[src/rtl/uart_byte_rx_pkg.sv]
// rtl/uart_byte_rx_pkg.sv - UART frame states and line levels shared by receiver and transmitter
package uart_byte_rx_pkg;

  typedef enum logic [1:0] {
    IDLE  = 2'd0,
    START = 2'd1,
    DATA  = 2'd2,
    STOP  = 2'd3
  } uart_fsm_e;

  localparam logic START_BIT = 1'b0;
  localparam logic STOP_BIT  = 1'b1;

endpackage

[src/rtl/uart_rx_sync.sv]
// rtl/uart_rx_sync.sv - two-flop synchronizer for the serial line plus falling-edge detect
module uart_rx_sync
  import uart_byte_rx_pkg::*;
(
  input  logic clk,
  input  logic rst,
  input  logic uart_rx,
  output logic rx_s,
  output logic rx_fall
);

  logic rx_meta;
  logic rx_prev;

  // All flops reset to the idle line level so reset release never fakes a start edge.
  always_ff @(posedge clk) begin
    if (rst) begin
      rx_meta <= STOP_BIT;
      rx_s    <= STOP_BIT;
      rx_prev <= STOP_BIT;
    end else begin
      rx_meta <= uart_rx;
      rx_s    <= rx_meta;
      rx_prev <= rx_s;
    end
  end

  assign rx_fall = (rx_prev == STOP_BIT) && (rx_s == START_BIT);

endmodule

[src/rtl/uart_byte_rx.sv]
// rtl/uart_byte_rx.sv - 8N1 UART byte receiver sampling each bit at its midpoint
module uart_byte_rx
  import uart_byte_rx_pkg::*;
#(
  parameter int unsigned bps_DR = 5207
) (
  input  logic       clk,
  input  logic       rst,
  input  logic       uart_rx,
  output logic [7:0] data_byte,
  output logic       rx_done,
  output logic       frame_err,
  output logic       uart_state
);

  localparam logic [15:0] DIV_MAX    = 16'(bps_DR);
  localparam logic [15:0] DIV_SAMPLE = 16'(bps_DR / 2);

  logic        rx_s;
  logic        rx_fall;
  uart_fsm_e   state;
  logic [15:0] div_cnt;
  logic [2:0]  bit_idx;
  logic [7:0]  shift_reg;
  logic        sample;

  uart_rx_sync u_sync (
    .clk     (clk),
    .rst     (rst),
    .uart_rx (uart_rx),
    .rx_s    (rx_s),
    .rx_fall (rx_fall)
  );

  assign sample = (div_cnt == DIV_SAMPLE);

  always_ff @(posedge clk) begin
    if (rst) begin
      state      <= IDLE;
      div_cnt    <= 16'd0;
      bit_idx    <= 3'd0;
      shift_reg  <= 8'h00;
      data_byte  <= 8'h00;
      rx_done    <= 1'b0;
      frame_err  <= 1'b0;
      uart_state <= 1'b0;
    end else begin
      rx_done   <= 1'b0;
      frame_err <= 1'b0;

      if (state == IDLE || div_cnt == DIV_MAX) begin
        div_cnt <= 16'd0;
      end else begin
        div_cnt <= div_cnt + 16'd1;
      end

      case (state)
        IDLE: begin
          if (rx_fall) begin
            state      <= START;
            uart_state <= 1'b1;
          end
        end
        START: begin
          if (sample) begin
            if (rx_s == START_BIT) begin
              state   <= DATA;
              bit_idx <= 3'd0;
            end else begin
              state      <= IDLE;
              div_cnt    <= 16'd0;
              uart_state <= 1'b0;
            end
          end
        end
        DATA: begin
          if (sample) begin
            shift_reg[bit_idx] <= rx_s;
            bit_idx            <= bit_idx + 3'd1;
            if (bit_idx == 3'd7) begin
              state <= STOP;
            end
          end
        end
        STOP: begin
          // Leaving at mid stop bit lets an immediately following start edge be caught.
          if (sample) begin
            if (rx_s == STOP_BIT) begin
              data_byte <= shift_reg;
              rx_done   <= 1'b1;
            end else begin
              frame_err <= 1'b1;
            end
            state      <= IDLE;
            div_cnt    <= 16'd0;
            uart_state <= 1'b0;
          end
        end
        default: begin
          state      <= IDLE;
          div_cnt    <= 16'd0;
          uart_state <= 1'b0;
        end
      endcase
    end
  end

endmodule

[config.mk]
export PLATFORM = asap7
export DESIGN_NAME = uart_byte_rx
export DESIGN_NICKNAME = d
export VERILOG_FILES = /design/src/rtl/uart_byte_rx_pkg.sv /design/src/rtl/uart_rx_sync.sv /design/src/rtl/uart_byte_rx.sv
export SDC_FILE = /design/constraint.sdc
export NUM_CORES = 1
export LEC_CHECK = 0
export ABC_AREA = 1
export BUFFER_PORTS_ARGS = -buffer_cell BUFx2_ASAP7_75t_R
export CAP_MARGIN = 20
export CORE_UTILIZATION = 55
export CORNER = WC
export CTS_BUF_LIST = BUFx4_ASAP7_75t_R
export CTS_CLUSTER_DIAMETER = 50
export DETAILED_ROUTE_END_ITERATION = 7
export PLACE_DENSITY_LB_ADDON = 0.15
export SETUP_SLACK_MARGIN = 5.0
export SLEW_MARGIN = 20
export SYNTH_ARGS = -nofsm -noshare
export SYNTH_HDL_FRONTEND = slang
export SYNTH_HIERARCHICAL = 1
export SYNTH_MINIMUM_KEEP_SIZE = 0
export SYNTH_SLANG_ARGS = --single-unit
[constraint.sdc]
# times in ps, capacitances in fF
create_clock -name clk -period 410 [get_ports clk]
set_input_delay 0 -clock clk [delete_from_list [all_inputs] [get_ports clk]]
set_output_delay 0 -clock clk [all_outputs]
set_load 0.5 [all_outputs]
==> impl_metrics.toml, run 1 <==
[status]
status = "complete, no violations"

[worst_hold_path]
hold_end = "state[1]$_SDFFE_PP0P_"
min_from = "rst"
min_path_type = "in2reg"
hold_depth = 6

[floorplan]
die_area_um2 = 103
dieHeight_um = 10.1
rows = 29
initial_core_util = 0.573
io_pins = 14
coreArea_um2 = 63.4
fp.dieW_um = 10.1

[logic_synthesis]
yosys.area.top_type = "DFFHQNx1"
netlist.area_leader.share = 0.345
synth.avg_cell_area_um2 = 0.122
synth-seq-area-share = 0.345
synthCells = 298
ys_ff_latch = 43
syn_nets = 301
synth_area_leaders = "DFFHQNx1 35%, NOR2x1 12%, NAND2x1 7.9%, INVx1 4.7%, AOI21x1 4.5%"
synth_cell_types = 29
ys_warn_count = 33
syn-cell-area_um2 = 36.3

[layout]
drive_gt1_frac = 0.298
stdcell_area_um2 = 41.1
stdcell_count = 397
antenna_cells = 0
fin_nets = 341
largest_reg_flops = 16
syn_to_final_growth_pct = 13.2

[cts]
insertion_delay_ps = 83
numCtsBuffers = 5
h-tree-depth = 2
clkSinkCount = 43
tritoncts = "built"
cts_max_path_buffers = 2
root_buffer = "BUFx4"
clk_pin_slew_worst_paths_ps = 41

[sta]
skew_ps = 5.63
layout_min_cycle_time_ps = 390
fmax_ghz = 2.56
worst_pin_slew_ps = 159
final-hold-violation-count = 0
holdWs_ps = 4.88
fin_crit_sh = 0.952
rsz0062_at_grt = "no"
slew_headroom = 0.504
fin_tns_setup_ps = 0
drv_slew = 0
setup_viol = 0

[grt]
top_usage_layer = "M2"
grt_max_degree = 19
grt_pass1_vias = 2202
grt_first_pass_wirelength_um = 926
m2_usage = 0.167
globalRoutem4Util = 0.0219
overflow = 0
track_usage = 0.0708
m3_usage = 0.137

[critical_path]
crit_path_frequent_cell = "NOR2x1"
start_kind = "register"
cp_cell_sequence = "AND2x2, NAND2x1, NOR2x1, AND3x1, BUFx3, NOR2x1, OA21x2"
regToRegStartpoint = "div_cnt[13]$_SDFF_PP0_"
r2r_end = "data_byte[3]$_SDFFE_PP0P_"
path_max_fanout = 8
reg2regPathDepth = 7
cpPeakStageDelay_ps = 117
cp.arrival_ps = 471
crit_required_ps = 491
cp_slowest_cell = "DFFHQNx1"
reg2reg_slack_ps = 20
end_kind = "register"
worstSetupPathType = "reg2reg"

[routing]
wire_per_inst_um = 1.37
vias_per_cell = 5.87
drt-initial-drc-count = 16
first_pass_iters = 3
vias = 2331
drcViolationCount = 0
ant_nets = 0
drt-total-wl_um = 544

[power_and_ir_drop]
max-vdd-ir-drop_mv = 1.64
power_w = 0.000183
p_per_area_nw_per_um2 = 4440
p_leak_nw = 522

[placed_design]
gp_congestion = 0.578
placed_cell_area_um2 = 38.9
dpl.cell_count = 372
io_buffer_count = 13
dp_hpwl_um = 417

[run]
maxCapViolCount = 0
[cells by family (layout without fill, tap and decap cells)]
group | count (synthesis) | count (layout) | share of synthesized area
buf+inv | 56 | 97 | 0.0895
compound gates | 49 | 49 | 0.147
simple gates | 142 | 142 | 0.383
xor+xnor | 8 | 8 | 0.0353
flops | 43 | 43 | 0.345
[worst max-delay path by stage]
stage	from	endpoint	slack (ps)	depth (start not counted)
3_5_place_dp	div_cnt[5]$_SDFF_PP0_	state[1]$_SDFFE_PP0P_	11	8
6_report	div_cnt[13]$_SDFF_PP0_	data_byte[3]$_SDFFE_PP0P_	20	7
2_1_floorplan	u_sync/rx_s$_SDFF_PP1_	data_byte[2]$_SDFFE_PP0P_	29	8
3_3_place_gp	div_cnt[5]$_SDFF_PP0_	state[1]$_SDFFE_PP0P_	9	8
4_1_cts	div_cnt[5]$_SDFF_PP0_	state[1]$_SDFFE_PP0P_	6	8
5_1_grt	div_cnt[0]$_SDFF_PP0_	div_cnt[13]$_SDFF_PP0_	6	6
[final cells by class]
class                   count  area (um^2)
flip-flops and latches     43         12.5
well taps                  58         1.69
clock inverters             3        0.233
inverters                  47         2.29
multi-input cells         199         20.6
fillers                   363         22.3
repair buffers             42         3.19
clock buffers               5        0.510
[worst max-delay path, delay by kind of cell, from the launching register on]
| kind | cells | cell delay (ps) |
|---|---|---|
| AO/OA/AOI/OAI | 1 | 38 |
| buffers and inverters | 1 | 54 |
| flip-flops | 1 | 117 |
| AND/OR/NAND/NOR | 5 | 178 |
[placed cells by master (no fill, tap or decap), types with 2 or more instances in the layout]
master | netlist | routed
INVx1 | 39 | 39
AO21x1 | 13 | 13
BUFx4 | 0 | 5
XNOR2x2 | 4 | 4
INVx2 | 4 | 4
NOR3x1 | 2 | 2
BUFx3 | 1 | 6
NAND3x1 | 8 | 8
AOI21x1 | 14 | 14
OR3x1 | 9 | 9
BUFx2 | 4 | 35
DFFHQNx1 | 43 | 43
XOR2x2 | 4 | 4
NAND2x2 | 3 | 4
AND4x1 | 6 | 6
INVx3 | 1 | 3
NOR2x2 | 4 | 5
NAND2x1 | 33 | 32
OAI21x1 | 7 | 7
AND3x1 | 14 | 14
NOR2x1 | 48 | 47
AOI211x1 | 3 | 3
INVx4 | 2 | 3
AND2x2 | 12 | 12
OA21x2 | 12 | 12
[through the flow]
stage | worst slack [ps] | utilization
2_1_floorplan | 28.9 | -
5_1_grt | 5.72 | 0.648
3_5_place_dp | 10.7 | 0.613
4_1_cts | 6.02 | 0.628
3_3_place_gp | 9.44 | 0.613
6_report | 19.8 | 0.648
[metal layers]
metal,up-vias,routed length (um)
M1,1019,-
M7,-,0
M4,10,34
M2,1231,251
M6,0,0
M5,0,9
M3,71,249
[synthesized netlist by cell type, drive strengths merged]
master,instances
AND4,6
AND5,1
INV,47
AO21,13
BUF,9
DFFHQN,43
OA21,12
OAI21,7
OR4,1
NAND3,9
AOI211,3
XOR2,4
OR3,9
AOI21,14
XNOR2,4
NAND2,36
AND2,12
NOR3,2
AND3,14
NOR2,52
[report_power, final]
part / leakage [nW] / switching, W / total, W / internal (W)
registers: 111 / 0.00000178 / 0.000102 / 0.000100
logic: 400 / 0.0000178 / 0.0000266 / 0.00000835
clock network: 11.8 / 0.0000340 / 0.0000540 / 0.0000199
total: 522 / 0.0000536 / 0.000183 / 0.000128
[what timing repair did]
| action | 4_1_cts | 5_1_grt |
|---|---|---|
| setup buffers | 0 | 10 |
| setup endpoints to repair | 0 | 23 |
| hold buffers | 3 | 2 |
| endpoints found under the hold margin | 1 | 3 |
| gates resized for setup | 0 | 2 |
Power figures use the tool's default switching activity.
==> inputs of run 2 (changes only) <==
MAX_ROUTING_LAYER = M5   (was not set)
PLACE_DENSITY = 0.75   (was not set)
PLACE_DENSITY_LB_ADDON = not set   (was 0.15)
SETUP_SLACK_MARGIN = not set   (was 5.0)
==> run 2 against run 1 <==
  * Flip-flop and latch count unchanged
  * Sequential power barely moved
  * Highest routed layer unchanged
  * Global-route usage is 2.1 points higher
  * Largest power group unchanged
  * Combinational power down 2%
  * Via count fell by 3.5%
==> impl_metrics.toml, run 2 (same netlist as run 1, synthesis figures left out) <==
[status]
status = "complete, no violations"

[layout]
fin_nets = 332
final_cell_mix = "48 x NOR2x1, 43 x DFFHQNx1, 39 x INVx1, 33 x NAND2x1, 31 x BUFx2"
stdcell_area_um2 = 40.2
fill_cells = 382
final_util = 0.634
stdcell_count = 388
largest_reg_flops = 16
antenna_cells = 0
final_common_cell = "NOR2x1"
drive_gt1_frac = 0.273
syn_to_final_growth_pct = 10.8

[floorplan]
die_area_um2 = 103
dieHeight_um = 10.1
initial_core_util = 0.573
fp.dieW_um = 10.1
rows = 29
io_pins = 14
coreArea_um2 = 63.4

[routing]
ant_nets = 0
wire_per_inst_um = 1.42
drt-initial-drc-count = 33
drcViolationCount = 0
vias_per_cell = 5.80
first_pass_iters = 3
vias = 2249
drt-total-wl_um = 552

[sta]
setup_viol = 0
layout_min_cycle_time_ps = 394
fin_crit_sh = 0.961
slew_headroom = 0.320
skew_ps = 5.69
worst_pin_slew_ps = 218
rsz0062_at_grt = "no"
drv_slew = 0
fmax_ghz = 2.54
final-hold-violation-count = 0
fin_tns_setup_ps = 0
holdWs_ps = 4.65

[cts]
insertion_delay_ps = 83
tritoncts = "built"
cts_max_path_buffers = 2
clk_pin_slew_worst_paths_ps = 40
numCtsBuffers = 5
clkSinkCount = 43
cts_resized = 0
h-tree-depth = 2
root_buffer = "BUFx4"

[power_and_ir_drop]
p_per_area_nw_per_um2 = 4500
max-vdd-ir-drop_mv = 1.34
p_leak_nw = 504

[critical_path]
regToRegStartpoint = "div_cnt[0]$_SDFF_PP0_"
cp.arrival_ps = 457
setup.worst_path.start = "div_cnt[0]$_SDFF_PP0_"
crit_required_ps = 473
end_kind = "register"
worstSetupPathType = "reg2reg"
path_max_fanout = 8
start_kind = "register"
reg2regPathDepth = 8

[grt]
grt_max_degree = 17
grt_pass1_vias = 2145
overflow = 0
grt_first_pass_wirelength_um = 930
track_usage = 0.0913

[placed_design]
dpl.cell_count = 375
placed_cell_area_um2 = 39.1
gp_congestion = 0.535
io_buffer_count = 13
dp_hpwl_um = 429

[worst_hold_path]
min_path_type = "in2reg"
min_from = "rst"
hold_depth = 3

[run]
maxCapViolCount = 0
-- run 2: cell count changes in the layout (fill, tap and decap cells not counted), sizes merged --
cell / delta
BUF: -9
-- run 2: repair_timing --
action                     CTS  global route
setup buffers                0             2
setup endpoints to repair    0             1
hold buffers                 3             0
hold endpoints to repair     1             0
-- run 2: final timing paths --
kind	to	slack [ps]
setup reg to reg	bit_idx[0]$_SDFFE_PP0P_	16
setup / recovery	bit_idx[0]$_SDFFE_PP0P_	16
hold / removal	uart_state$_SDFFE_PP0P_	5
hold reg to reg	u_sync/rx_s$_SDFF_PP1_	70
-- run 2: routing by layer --
metal  up-vias  wire length, um  GRT usage
M3          57              255      0.132
M5           0                6     0.0139
M4           6               35     0.0239
M1        1001                -          -
M6           0                0          -
M2        1185              255      0.172
M7           -                0          -
-- run 2: where the power goes --
group          switching [W]  internal, W  total (W)
logic              0.0000178   0.00000799  0.0000261
registers         0.00000178     0.000100   0.000102
clock network      0.0000332    0.0000198  0.0000530
-- run 2: worst max-delay path, stage by stage (launching register included) --
cell	delay [ps]
DFFHQNx1	107
INVx1	35
NAND2x1	37
NOR2x1	24
NAND2x1	31
NOR2x2	46
NAND2x2	30
AND2x2	34
OA21x2	29
-- run 2: per-stage QoR --
step	total power [W]	worst slack, ps
floorplan	0.000128	28.9
global route	0.000186	2.31
global placement	0.000132	18.4
CTS	0.000182	13.0
detailed placement	0.000132	16.5
finish	0.000181	16.1
-- run 2: area by class of cell --
class,count,area [um^2],share of cell area
Timing Repair Buffer,33,2.43,0.0605
Multi-Input combinational cell,199,20.5,0.510
Inverter,47,2.29,0.0569
Sequential cell,43,12.5,0.312
Clock inverter,3,0.233,0.00580
Tap cell,58,1.69,0.0420
Clock buffer,5,0.510,0.0127
==> inputs of run 3 (changes only) <==
CELL_PAD_IN_SITES_DETAIL_PLACEMENT = 0   (was not set)
CELL_PAD_IN_SITES_GLOBAL_PLACEMENT = 1   (was not set)
CORE_UTILIZATION = 50   (was 55)
PLACE_DENSITY = not set   (was 0.75)
PLACE_DENSITY_LB_ADDON = 0.1   (was not set)
==> run 3 against run 2 <==
  * Critical path type unchanged
  * Largest power group unchanged
  * Sequential power is essentially flat
  * Sequential share of layout area shrank 0.35 points
  * Hold slack lost 3.5 ps
  * Critical path depth shrank 2
==> impl_metrics.toml, run 3 (same netlist as run 1, synthesis figures left out) <==
[grt]
overflow = 0
grt_first_pass_wirelength_um = 962
grt_max_degree = 19
track_usage = 0.0875
grt_pass1_vias = 2160

[status]
status = "complete, no violations"

[worst_hold_path]
min_path_type = "in2reg"

[critical_path]
start_kind = "register"
cp_cell_sequence = "NOR2x2, AND3x1, AND2x2, AOI21x1, NAND2x1, AOI211x1"
cpPeakStageDelay_ps = 105
reg2reg_slack_ps = 16
crit_required_ps = 468
cp.arrival_ps = 452
end_kind = "register"
worstSetupPathType = "reg2reg"
path_max_fanout = 7
cp_slowest_cell = "DFFHQNx1"

[routing]
wire_per_inst_um = 1.45
drt-m2-wl_um = 283
wl_m4_um = 22
ant_nets = 0
drt-initial-drc-count = 35
drcViolationCount = 0
wl_m3_um = 261
drt-total-wl_um = 574
first_pass_iters = 2
vias = 2339
vias_per_cell = 5.92

[layout]
final_common_cell = "NOR2x1"
largest_reg_flops = 16
antenna_cells = 0
syn_to_final_growth_pct = 12.0
final_cell_mix = "48 x NOR2x1, 43 x DFFHQNx1, 39 x INVx1, 33 x NAND2x1, 32 x BUFx2"
fin_nets = 335
stdcell_count = 395
drive_gt1_frac = 0.279

[run]
maxCapViolCount = 0

[cts]
clkSinkCount = 43
root_buffer = "BUFx4"
clk_pin_slew_worst_paths_ps = 40
insertion_delay_ps = 83
tritoncts = "built"
h-tree-depth = 2
cts_max_path_buffers = 2
numCtsBuffers = 5

[placed_design]
io_buffer_count = 13
gp_congestion = 0.584
place_ws_ps = 15.3
dpl.cell_count = 378
dp_hpwl_um = 441

[power_and_ir_drop]
p_clk_frac = 0.295
p_leak_nw = 511
pwr-share-comb = 0.147
internal_power_w = 0.000128
p_per_area_nw_per_um2 = 4500
switching_share = 0.296
p_seq_frac = 0.557
p_sw_w = 0.0000541
max-vdd-ir-drop_mv = 1.31

[floorplan]
fp.dieW_um = 10.5
initial_core_util = 0.512
io_pins = 14
rows = 31
coreArea_um2 = 71.0
die_area_um2 = 111
dieHeight_um = 10.5

[sta]
fmax_ghz = 2.54
worst_pin_slew_ps = 160
slew_headroom = 0.500
fin_tns_setup_ps = 0
layout_min_cycle_time_ps = 394
setup_viol = 0
final-hold-violation-count = 0
drv_slew = 0
setup_ws_ps = 15.7
rsz0062_at_grt = "no"
skew_ps = 5.10
fin_crit_sh = 0.962
## run 3: worst paths after layout
check	startpoint	endpoint	cells after the start
setup / recovery	div_cnt[0]$_SDFF_PP0_	div_cnt[12]$_SDFF_PP0_	6
hold / removal	rst	bit_idx[0]$_SDFFE_PP0P_	4
setup reg to reg	div_cnt[0]$_SDFF_PP0_	div_cnt[12]$_SDFF_PP0_	6
hold reg to reg	u_sync/rx_meta$_SDFF_PP1_	u_sync/rx_s$_SDFF_PP1_	1
## run 3: worst max-delay path: cells and delay by family (launching register included)
| kind | cells | cell delay (ps) |
|---|---|---|
| and+or+nand+nor | 4 | 167 |
| AOI/OAI and AO/OA | 2 | 95 |
| DFF | 1 | 105 |
## run 3: per-layer routing
| metal | share of wire | GRT usage | vias up |
|---|---|---|---|
| M7 | 0 | - | - |
| M6 | 0 | - | 0 |
| M5 | 0.012 | 0.0141 | 0 |
| M4 | 0.038 | 0.0180 | 8 |
| M3 | 0.45 | 0.124 | 54 |
| M2 | 0.49 | 0.171 | 1270 |
| M1 | - | - | 1007 |
## run 3: what timing repair did
action                                  in CTS  in global routing
endpoints found under the setup margin       0                  2
resized for setup                            0                  0
setup buffers                                0                  3
hold endpoints to repair                     1                  4
hold buffers                                 3                  1
## run 3: area by class of cell
cell class	instances	area, um^2
clock inverter	3	0.233
fill	424	30.3
inverter	47	2.29
timing repair buffer	36	2.77
clock buffer	5	0.510
tap	62	1.81
multi-input combinational	199	20.5
sequential	43	12.5
## run 3: power groups by stage
stage	Sequential (W)	Combinational, W	Clock [W]
detailed placement	0.000106	0.0000260	0
CTS	0.000102	0.0000264	0.0000550
finish	0.000102	0.0000270	0.0000541
global placement	0.000106	0.0000259	0
floorplan	0.000106	0.0000212	0
global route	0.000102	0.0000284	0.0000573
## run 3: per-stage QoR
stage | util | power (W) | area, um^2 | hold WS, ps
after floorplan | - | 0.000128 | 36.3 | 1.39
after global routing | 0.573 | 0.000188 | 40.7 | 1.20
after CTS | 0.565 | 0.000183 | 40.1 | 7.64
final | 0.573 | 0.000183 | 40.7 | 1.12
after detailed placement | 0.552 | 0.000132 | 39.2 | 33.6
after global placement | 0.552 | 0.000132 | 39.2 | 32.4
